`src/rtl/vend_pkg.sv`:
```
// Shared types and defaults for the vending dispense path.
package vend_pkg;

   typedef enum logic [1:0] {
      ST_IDLE   = 2'd0,
      ST_RUN    = 2'd1,
      ST_SETTLE = 2'd2
   } state_t;

   localparam int PEND_W = 2;

   localparam int DEF_MOTOR_CYCLES  = 8;
   localparam int DEF_SETTLE_CYCLES = 2;
   localparam int DEF_QUEUE_DEPTH   = 3;
   localparam int DEF_STOCK_W       = 4;
   localparam int DEF_STOCK_INIT    = 15;

endpackage

```
`src/rtl/rise_detect.sv`:
```
// Rising-edge detector; the reset value of the history bit decides whether
// a level already high at reset release counts as an edge.
module rise_detect #(
   parameter logic PREV_INIT = 1'b1
) (
   input  logic clk,
   input  logic rst,
   input  logic d,
   output logic rise
);

   logic prev_q;
   logic prev_d;

   always_comb begin
      prev_d = d;
   end

   always_ff @(posedge clk) begin
      if (rst) begin
         prev_q <= PREV_INIT;
      end else begin
         prev_q <= prev_d;
      end
   end

   assign rise = d & ~prev_q;

endmodule

```
`src/rtl/dispense_controller.sv`:
```
// Queues dispense requests, runs the motor per item and tracks reserved stock.
//   state     | meaning
//   ST_IDLE   | motor off, waiting for a queued request
//   ST_RUN    | motor driven for MOTOR_CYCLES cycles
//   ST_SETTLE | motor off for SETTLE_CYCLES cycles after an item
module dispense_controller
   import vend_pkg::*;
#(
   parameter int MOTOR_CYCLES  = DEF_MOTOR_CYCLES,
   parameter int SETTLE_CYCLES = DEF_SETTLE_CYCLES,
   parameter int QUEUE_DEPTH   = DEF_QUEUE_DEPTH,
   parameter int STOCK_W       = DEF_STOCK_W,
   parameter int STOCK_INIT    = DEF_STOCK_INIT
) (
   input  logic               clk,
   input  logic               rst,
   input  logic               is_dispensed,
   input  logic               refill,
   input  logic [STOCK_W-1:0] refill_count,
   output logic               motor_en,
   output logic               item_out,
   output logic               busy,
   output logic               sold_out,
   output logic [STOCK_W-1:0] stock,
   output logic [PEND_W-1:0]  pending,
   output logic               lost_sale
);

   localparam int TMAX    = (MOTOR_CYCLES > SETTLE_CYCLES) ? MOTOR_CYCLES : SETTLE_CYCLES;
   localparam int TIMER_W = (TMAX > 1) ? $clog2(TMAX) : 1;

   localparam logic [TIMER_W-1:0] MOTOR_LOAD  = TIMER_W'(MOTOR_CYCLES - 1);
   localparam logic [TIMER_W-1:0] SETTLE_LOAD = TIMER_W'(SETTLE_CYCLES - 1);
   localparam logic [TIMER_W-1:0] TIMER_ZERO  = '0;
   localparam logic [PEND_W-1:0]  PEND_FULL   = PEND_W'(QUEUE_DEPTH);
   localparam logic [PEND_W-1:0]  PEND_ONE    = PEND_W'(1);
   localparam logic [PEND_W-1:0]  PEND_ZERO   = '0;
   localparam logic [STOCK_W:0]   STOCK_MAX   = {1'b0, {STOCK_W{1'b1}}};
   localparam logic [STOCK_W-1:0] STOCK_RST   = STOCK_W'(STOCK_INIT);

   state_t               state_q, state_d;
   logic [TIMER_W-1:0]   timer_q, timer_d;
   logic [PEND_W-1:0]    pending_q, pending_d;
   logic [STOCK_W-1:0]   stock_q, stock_d;
   logic                 motor_en_q, motor_en_d;
   logic                 item_out_q, item_out_d;
   logic                 lost_sale_q, lost_sale_d;

   logic                 req;
   logic                 accept;
   logic                 start;
   logic [STOCK_W:0]     stock_sum;

   rise_detect #(
      .PREV_INIT (1'b1)
   ) u_rise (
      .clk  (clk),
      .rst  (rst),
      .d    (is_dispensed),
      .rise (req)
   );

   // Decisions use the pre-refill stock, so a refill never rescues a request.
   always_comb begin
      accept      = req && (stock_q != '0) && (pending_q != PEND_FULL);
      lost_sale_d = req && !accept;
   end

   always_comb begin
      state_d    = state_q;
      timer_d    = timer_q;
      motor_en_d = 1'b0;
      item_out_d = 1'b0;
      start      = 1'b0;
      case (state_q)
         ST_IDLE: begin
            if (pending_q != PEND_ZERO) begin
               state_d    = ST_RUN;
               timer_d    = MOTOR_LOAD;
               motor_en_d = 1'b1;
               start      = 1'b1;
            end
         end
         ST_RUN: begin
            if (timer_q == TIMER_ZERO) begin
               state_d    = ST_SETTLE;
               timer_d    = SETTLE_LOAD;
               item_out_d = 1'b1;
            end else begin
               timer_d    = timer_q - 1'b1;
               motor_en_d = 1'b1;
            end
         end
         ST_SETTLE: begin
            if (timer_q == TIMER_ZERO) begin
               state_d = ST_IDLE;
            end else begin
               timer_d = timer_q - 1'b1;
            end
         end
         default: begin
            state_d = ST_IDLE;
            timer_d = TIMER_ZERO;
         end
      endcase
   end

   always_comb begin
      pending_d = pending_q;
      case ({accept, start})
         2'b10:   pending_d = pending_q + PEND_ONE;
         2'b01:   pending_d = pending_q - PEND_ONE;
         default: pending_d = pending_q;
      endcase
   end

   // One spare bit catches the refill overflow before saturating.
   always_comb begin
      stock_sum = {1'b0, stock_q} - {{STOCK_W{1'b0}}, accept};
      if (refill) begin
         stock_sum = stock_sum + {1'b0, refill_count};
      end
      if (stock_sum > STOCK_MAX) begin
         stock_d = STOCK_MAX[STOCK_W-1:0];
      end else begin
         stock_d = stock_sum[STOCK_W-1:0];
      end
   end

   always_ff @(posedge clk) begin
      if (rst) begin
         state_q     <= ST_IDLE;
         timer_q     <= TIMER_ZERO;
         pending_q   <= PEND_ZERO;
         stock_q     <= STOCK_RST;
         motor_en_q  <= 1'b0;
         item_out_q  <= 1'b0;
         lost_sale_q <= 1'b0;
      end else begin
         state_q     <= state_d;
         timer_q     <= timer_d;
         pending_q   <= pending_d;
         stock_q     <= stock_d;
         motor_en_q  <= motor_en_d;
         item_out_q  <= item_out_d;
         lost_sale_q <= lost_sale_d;
      end
   end

   assign motor_en  = motor_en_q;
   assign item_out  = item_out_q;
   assign lost_sale = lost_sale_q;
   assign stock     = stock_q;
   assign pending   = pending_q;
   assign sold_out  = (stock_q == '0);
   assign busy      = (state_q != ST_IDLE) || (pending_q != PEND_ZERO);

endmodule
```
`config.mk`:
```
export PLATFORM = ihp-sg13g2
export DESIGN_NAME = dispense_controller
export DESIGN_NICKNAME = d
export VERILOG_FILES = /design/src/rtl/vend_pkg.sv /design/src/rtl/rise_detect.sv /design/src/rtl/dispense_controller.sv
export SDC_FILE = /design/constraint.sdc
export NUM_CORES = 1
export LEC_CHECK = 0
export BUFFER_PORTS_ARGS = -buffer_cell sg13g2_buf_2
export CORE_AREA = 22 22 85 88
export CTS_CLUSTER_DIAMETER = 120
export DETAILED_ROUTE_END_ITERATION = 16
export DIE_AREA = 0 0 107 110
export GPL_TIMING_DRIVEN = 0
export PLACE_DENSITY = 0.85
export SYNTH_ARGS = -nofsm -noshare
export SYNTH_HDL_FRONTEND = slang
export SYNTH_SLANG_ARGS = --single-unit
export TNS_END_PERCENT = 100
```
`constraint.sdc`:
```
create_clock -name clk -period 2.4 [get_ports clk]
set_clock_uncertainty 0.1 [all_clocks]
set_input_delay 0.12 -clock clk [delete_from_list [all_inputs] [get_ports clk]]
set_output_delay 0.12 -clock clk [all_outputs]
set_load 0.1 [all_outputs]
```
==> metrics.md, run 1 <==
| Metric | Value |
|---|---|
| Register-to-Register Path Depth | 9 |
| Worst slew margin | 90.2% |
| Top-area cell type share of the netlist area | 37.2% |
| # nets final | 194 |
| RePlAce Congestion | 0.473 |
| Grt ovf | 0 |
| Pre-CTS WS | 0.743 ns |
| Vias in the first global route | 1027 |
| Full die area | 11800 um2 |
| Final hold vios | 0 |
| GRT Util Overall | 4.71% |
| Clk root buf | buf_2 |
| WS Path Type | reg2reg |
| CTS clk-pin slew, worst paths | 0.04 ns |
| # rows | 17 |
| Slack of the critical path | 0.695 ns |
| Share of layout cells above drive strength 1 | 16.8% |
| DPL Wire Length | 3080 um |
| Io pins | 19 |
| RSZ-0062 raised after global routing | false |
| Reg2reg start | stock[0] |
| Worst setup EP type | register |
| Max VDD drop | 0.00349 V |
| Post-Route WL | 3740 um |
| Worst setup path startpoint | stock[0] |
| Vias | 1119 |
| Max Cap Viol | 0 |
| Power, Total | 0.835 mW |
| Hold buffer count at cts | 0 |
| Vias per cell | 6.05 |
| Pins over their fanout limit | 0 |
| Reg2Reg Setup Slack | 0.69 ns |
| Tap Cells | 0 |
| Ant diodes | 0 |
| Max Freq | 586 MHz |
| Clk Latency, worst-skew pair | 0.18 ns |
| Mapped Avg Cell Area | 14.0 um2 |
| Pin count of the biggest net entering global routing | 9 |
| #FFs+latches synth | 15 |
| Psw | 0.303 mW |
| Antenna violations before repair | 0 |
| Crit-path most repeated cell | a221oi_1 |
| Die X | 107 um |
| Sw Ratio | 36.3% |
| Combinational power share | 38.5% |
| CORE AREA | 4040 um2 |
| Area growth syn-to-layout | 18.1% |
| Setup TNS Final | 0 ns |
| Sequential-to-total area share from yosys stat | 37.2% |
| Number of routed nets with antenna violations | 0 |
| WHS Endpoint | u_rise.prev_q |
| Yosys Warn Count | 1 |
| Post-route insts no fill | 185 |
| Launch point of the worst hold path | is_dispensed |
| Power density over the cells | 357 nW/um2 |
| Critical path's largest stage delay | 0.23 ns |
| Clock buffer depth | 2 |
| Part of the power in registers | 50.2% |
| Req. time, crit path | 2.36 ns |
| Utilization after layout | 57.8% |
| Clock share of power | 11.3% |
| CTS buffer count | 5 |
| Fin. max-slew vios | 0 |
| WL Metal2 | 2040 um |
| Worst Path Arrival | 1.67 ns |
| DRC viols | 0 |
| Worst Path Max Fanout | 8 |
| Cell with the most instances after synthesis | nor2_1 |
| Cts repair resizes | 0 |
| Final setup viols | 0 |
| Synth cell types | 31 |
| Commonest cells post-synth | 18 x nor2_1, 15 x dfrbpq_1, 13 x nand2_1 |
| Main flop type after synthesis | dfrbpq_1 |
| WHS Path Cells | 2 |
| Outcome | complete, no violations |
| CTS tree | built |
| Clock Sinks | 15 |
| Detailed Routing Iterations Pass 1 | 4 |
| Initial Utilization | 48.9% |
| Worst path cell trace | buf_16 > buf_1 > or4_1 > nand3_1 > or2_1 > buf_8 > a221oi_1 > a221oi_1 > a21o_1 |
| Period utilisation layout | 71.1% |
| Crit-path slowest cell | dfrbpq_1 |
| P_int | 0.531 mW |
| Setup bufs post-CTS | 0 |
| Top cells by area, synth | dfrbpq_1 37%, nor2_1 6.6%, a21oi_1 5.5% |
| Worst setup SP type | register |
| Port bufs | 17 |
| Mapped Area | 1980 um2 |
| H-tree levels | 2 |
| DR WL/cell | 20.2 um |
| WL Metal4 | 135 um |
| Leakage | 118 nW |
| DP Cell Count | 179 |
| Metal3 WL | 1560 um |
| Synth area leader | dfrbpq_1 |
| DRT iter0 DRCs | 50 |
| FF-to-FF End | stock[2] |
| Min Tclk post-route | 1.71 ns |
| Measured slew at the worst slew-check pin | 0.246 ns |
| Die H | 110 um |
| Mapped Cells | 141 |
| HP Class | in2reg |
| First-pass GRT wire length | 6120 um |
==> power groups by stage <==
stage               logic (mW)  registers [mW]  clock network, mW
detailed placement       0.320           0.424                  0
floorplan                0.195           0.475                  0
global route             0.349           0.423              0.106
CTS                      0.320           0.419             0.0969
global placement         0.300           0.421                  0
finish                   0.321           0.419             0.0943
==> registers in the layout, indices dropped and copies added, names as in the netlist <==
register / flops
item_out: 1
lost_sale: 1
motor_en: 1
pending: 2
state_q: 2
stock: 4
timer_q: 3
u_rise.prev_q: 1
==> placed cells by master (no fill, tap or decap), drive strengths merged, types with 6 or more instances in the layout <==
| cell type | n |
|---|---|
| inv | 9 |
| a21oi | 12 |
| dfrbpq | 15 |
| nor2 | 18 |
| o21ai | 10 |
| tiehi | 15 |
| a221oi | 6 |
| nand3 | 11 |
| nand2 | 14 |
| buf | 36 |
| nor3 | 6 |
==> how the worst max path moves through the flow <==
| stage | cells past startpoint | slack (ns) | to |
|---|---|---|---|
| 2_1_floorplan | 7 | 0.68 | pending[1] |
| 3_3_place_gp | 8 | 0.94 | stock[2] |
| 3_5_place_dp | 9 | 0.74 | stock[2] |
| 4_1_cts | 9 | 0.71 | stock[2] |
| 5_1_grt | 9 | 0.63 | stock[2] |
| 6_report | 9 | 0.69 | stock[2] |
==> layer usage <==
metal,vias up,share of wire [%],global-route usage (%)
Metal5,-,0,0
Metal4,0,3.6,0
Metal3,42,42,6.62
Metal2,495,55,12.9
Metal1,582,-,-
==> kinds of logic (layout without fill, tap and decap cells) <==
| family | count (synthesis) | count (layout) | synth area share, % |
|---|---|---|---|
| xor+xnor | 4 | 4 | 2.94 |
| flops | 15 | 15 | 37.2 |
| simple gates | 74 | 74 | 34.3 |
| other cells | 1 | 15 | 0.367 |
| buf+inv | 15 | 45 | 8.35 |
| compound gates | 32 | 32 | 16.9 |
==> through the flow <==
stage | area [um2] | hold WS, ns
6_report | 2340 | 0.0328
5_1_grt | 2340 | 0.0193
4_1_cts | 2340 | 0.0328
3_5_place_dp | 2280 | 0.214
3_3_place_gp | 2230 | 0.200
2_1_floorplan | 2080 | 0.129
==> critical path: cells and delay by family (launching register included) <==
kind	cells	cell delay [ns]
simple gates	3	0.56
flops	1	0.23
buf+inv	3	0.34
compound gates	3	0.37
==> layout make-up <==
cell class / instances / area [um2]
inverter: 8 / 43.5
timing repair buffer: 24 / 205
fill: 231 / 1710
sequential: 15 / 735
multi-input combinational: 110 / 1070
clock buffer: 5 / 45.4
buffer: 7 / 122
clock inverter: 1 / 5.44
tie: 15 / 109
Power figures use the tool's default switching activity.
==> inputs of run 2 (changes only) <==
Clock period 2.4 ns to 1.7 ns, I/O delays scaled along.
==> run 2 against run 1 <==
Critical path type unchanged. Final area increased by 1.4%. Core utilization increased by 0.81 points. Largest cell class unchanged. Total power increased by 41%. Critical endpoint unchanged. Die area unchanged. Clock power increased by 48%. Combinational power increased by 39%.
==> metrics.md, run 2 (synthesized netlist as in run 1, its figures left out) <==
| Metric | Value |
|---|---|
| Antenna violations before repair | 0 |
| Die X | 107 um |
| Measured slew at the worst slew-check pin | 0.270 ns |
| DR WL/cell | 19.7 um |
| RePlAce Congestion | 0.474 |
| Share of layout cells above drive strength 1 | 17.0% |
| Clock share of power | 11.9% |
| Full die area | 11800 um2 |
| Worst path cell trace | buf_16 > buf_1 > nor2_1 > nand3_1 > a21oi_1 > and4_2 > a221oi_1 > a21o_1 |
| P_int | 0.752 mW |
| Post-Route WL | 3710 um |
| Detailed Routing Iterations Pass 1 | 4 |
| Commonest cells after routing, fill and taps aside | 22 x buf_2, 18 x nor2_1, 15 x tiehi, 14 x dfrbpq_1 |
| CTS buffer count | 5 |
| Vias per cell | 5.84 |
| DRT iter0 DRCs | 58 |
| Clk root buf | buf_2 |
| Ant diodes | 0 |
| CTS tree | built |
| Metal3 WL | 1540 um |
| Max Cap Viol | 0 |
| Grt ovf | 0 |
| Fin. max-slew vios | 0 |
| Pins over their fanout limit | 0 |
| WS Path Type | reg2reg |
| WL Metal2 | 2010 um |
| RSZ-0062 raised after global routing | false |
| Pin count of the biggest net entering global routing | 9 |
| Worst setup SP type | register |
| Commonest non-fill, non-tap cell in the layout | buf_2 |
| CP bufs+invs | 2 |
| # rows | 17 |
| Part of the power in registers | 50.1% |
| FILL cells | 233 |
| Leakage | 115 nW |
| Area growth syn-to-layout | 19.7% |
| Worst Path Max Fanout | 8 |
| Port bufs | 17 |
| Number of routed nets with antenna violations | 0 |
| CORE AREA | 4040 um2 |
| DP Cell Count | 179 |
| Worst slew margin | 89.2% |
| DPL Wire Length | 2900 um |
| Vias | 1098 |
| Crit-path slowest cell | a21oi_1 |
| H-tree levels | 2 |
| Power density over the cells | 497 nW/um2 |
| Critical path's largest stage delay | 0.23 ns |
| Die H | 110 um |
| Final setup viols | 0 |
| CP top delay family | simple AND/OR/NAND/NOR gates |
| Clock Sinks | 15 |
| Tap Cells | 0 |
| Combinational power share | 37.9% |
| Clock buffer depth | 2 |
| Max Freq | 637 MHz |
| Io pins | 19 |
| HP Class | in2reg |
| Pre-CTS WS | 0.0556 ns |
| DRC viols | 0 |
| Worst Path Arrival | 1.54 ns |
| Psw | 0.425 mW |
| Slack of the critical path | 0.130 ns |
| CTS clk-pin slew, worst paths | 0.05 ns |
| Req. time, crit path | 1.67 ns |
| Initial Utilization | 48.9% |
| Post-route insts no fill | 188 |
| Vias in the first global route | 1074 |
| Final hold vios | 0 |
| Worst setup EP type | register |
| Setup TNS Final | 0 ns |
| Sw Ratio | 36.1% |
| Clk Latency, worst-skew pair | 0.18 ns |
| Max reg flops | 4 |
| Outcome | complete, no violations |
| First-pass GRT wire length | 6070 um |
| GRT Util Overall | 4.74% |
| Max VDD drop | 0.00230 V |
| # nets final | 197 |
| Worst Hold Margin | 0.0221 ns |
| Min Tclk post-route | 1.57 ns |
| Period utilisation layout | 92.3% |
| WL Metal4 | 125 um |
==> run 2: layer usage <==
layer / vias to the layer above / part of all wire, % / GRT usage, %
Metal2: 481 / 54 / 12.7
Metal4: 3 / 3.4 / 0
Metal5: - / 0.84 / 0
Metal3: 28 / 41 / 6.88
Metal1: 586 / - / -
==> run 2: power groups by stage <==
stage / Clock (mW) / Sequential [mW] / Combinational [mW]
final: 0.140 / 0.590 / 0.446
after floorplan: 0 / 0.671 / 0.275
after global routing: 0.162 / 0.597 / 0.486
after global placement: 0 / 0.594 / 0.424
after detailed placement: 0 / 0.597 / 0.442
after CTS: 0.148 / 0.590 / 0.445
==> run 2: worst paths after layout <==
| path | end | start | cells past startpoint | slack [ns] |
|---|---|---|---|---|
| worst min register to register | timer_q[1] | timer_q[1] | 2 | 0.25 |
| worst max register to register | stock[2] | stock[0] | 8 | 0.13 |
| worst min-delay path | pending[1] | rst | 3 | 0.02 |
| worst max-delay path | stock[2] | stock[0] | 8 | 0.13 |
==> run 2: metrics by stage <==
| step | power, mW | cell area [um2] | utilization [%] |
|---|---|---|---|
| finish | 1.18 | 2370 | 58.6 |
| global route | 1.24 | 2370 | 58.6 |
| CTS | 1.18 | 2350 | 58.2 |
| detailed placement | 1.04 | 2290 | 56.6 |
| global placement | 1.02 | 2240 | 55.3 |
| floorplan | 0.946 | 2080 | - |
==> run 2: area by class of cell <==
type / count / area [um2] / area share (%)
Multi-Input combinational cell: 110 / 1070 / 45.2
Sequential cell: 15 / 737 / 31.1
Timing Repair Buffer: 27 / 236 / 9.96
Buffer: 7 / 122 / 5.13
Tie cell: 15 / 109 / 4.60
Clock buffer: 5 / 45.4 / 1.92
Inverter: 8 / 43.5 / 1.84
Clock inverter: 1 / 5.44 / 0.230
==> run 2: timing repair <==
| item | CTS | global route |
|---|---|---|
| hold buffers | 1 | 0 |
| endpoints found under the setup margin | 0 | 3 |
| endpoints found under the hold margin | 1 | 0 |
| resized for setup | 0 | 0 |
| setup buffers | 0 | 2 |
==> run 2: worst reg2reg max path: stages (launching register included) <==
cell	delay (ns)
dfrbpq_2	0.21
buf_16	0.08
buf_1	0.13
nor2_1	0.14
nand3_1	0.17
a21oi_1	0.23
and4_2	0.23
a221oi_1	0.04
a21o_1	0.14
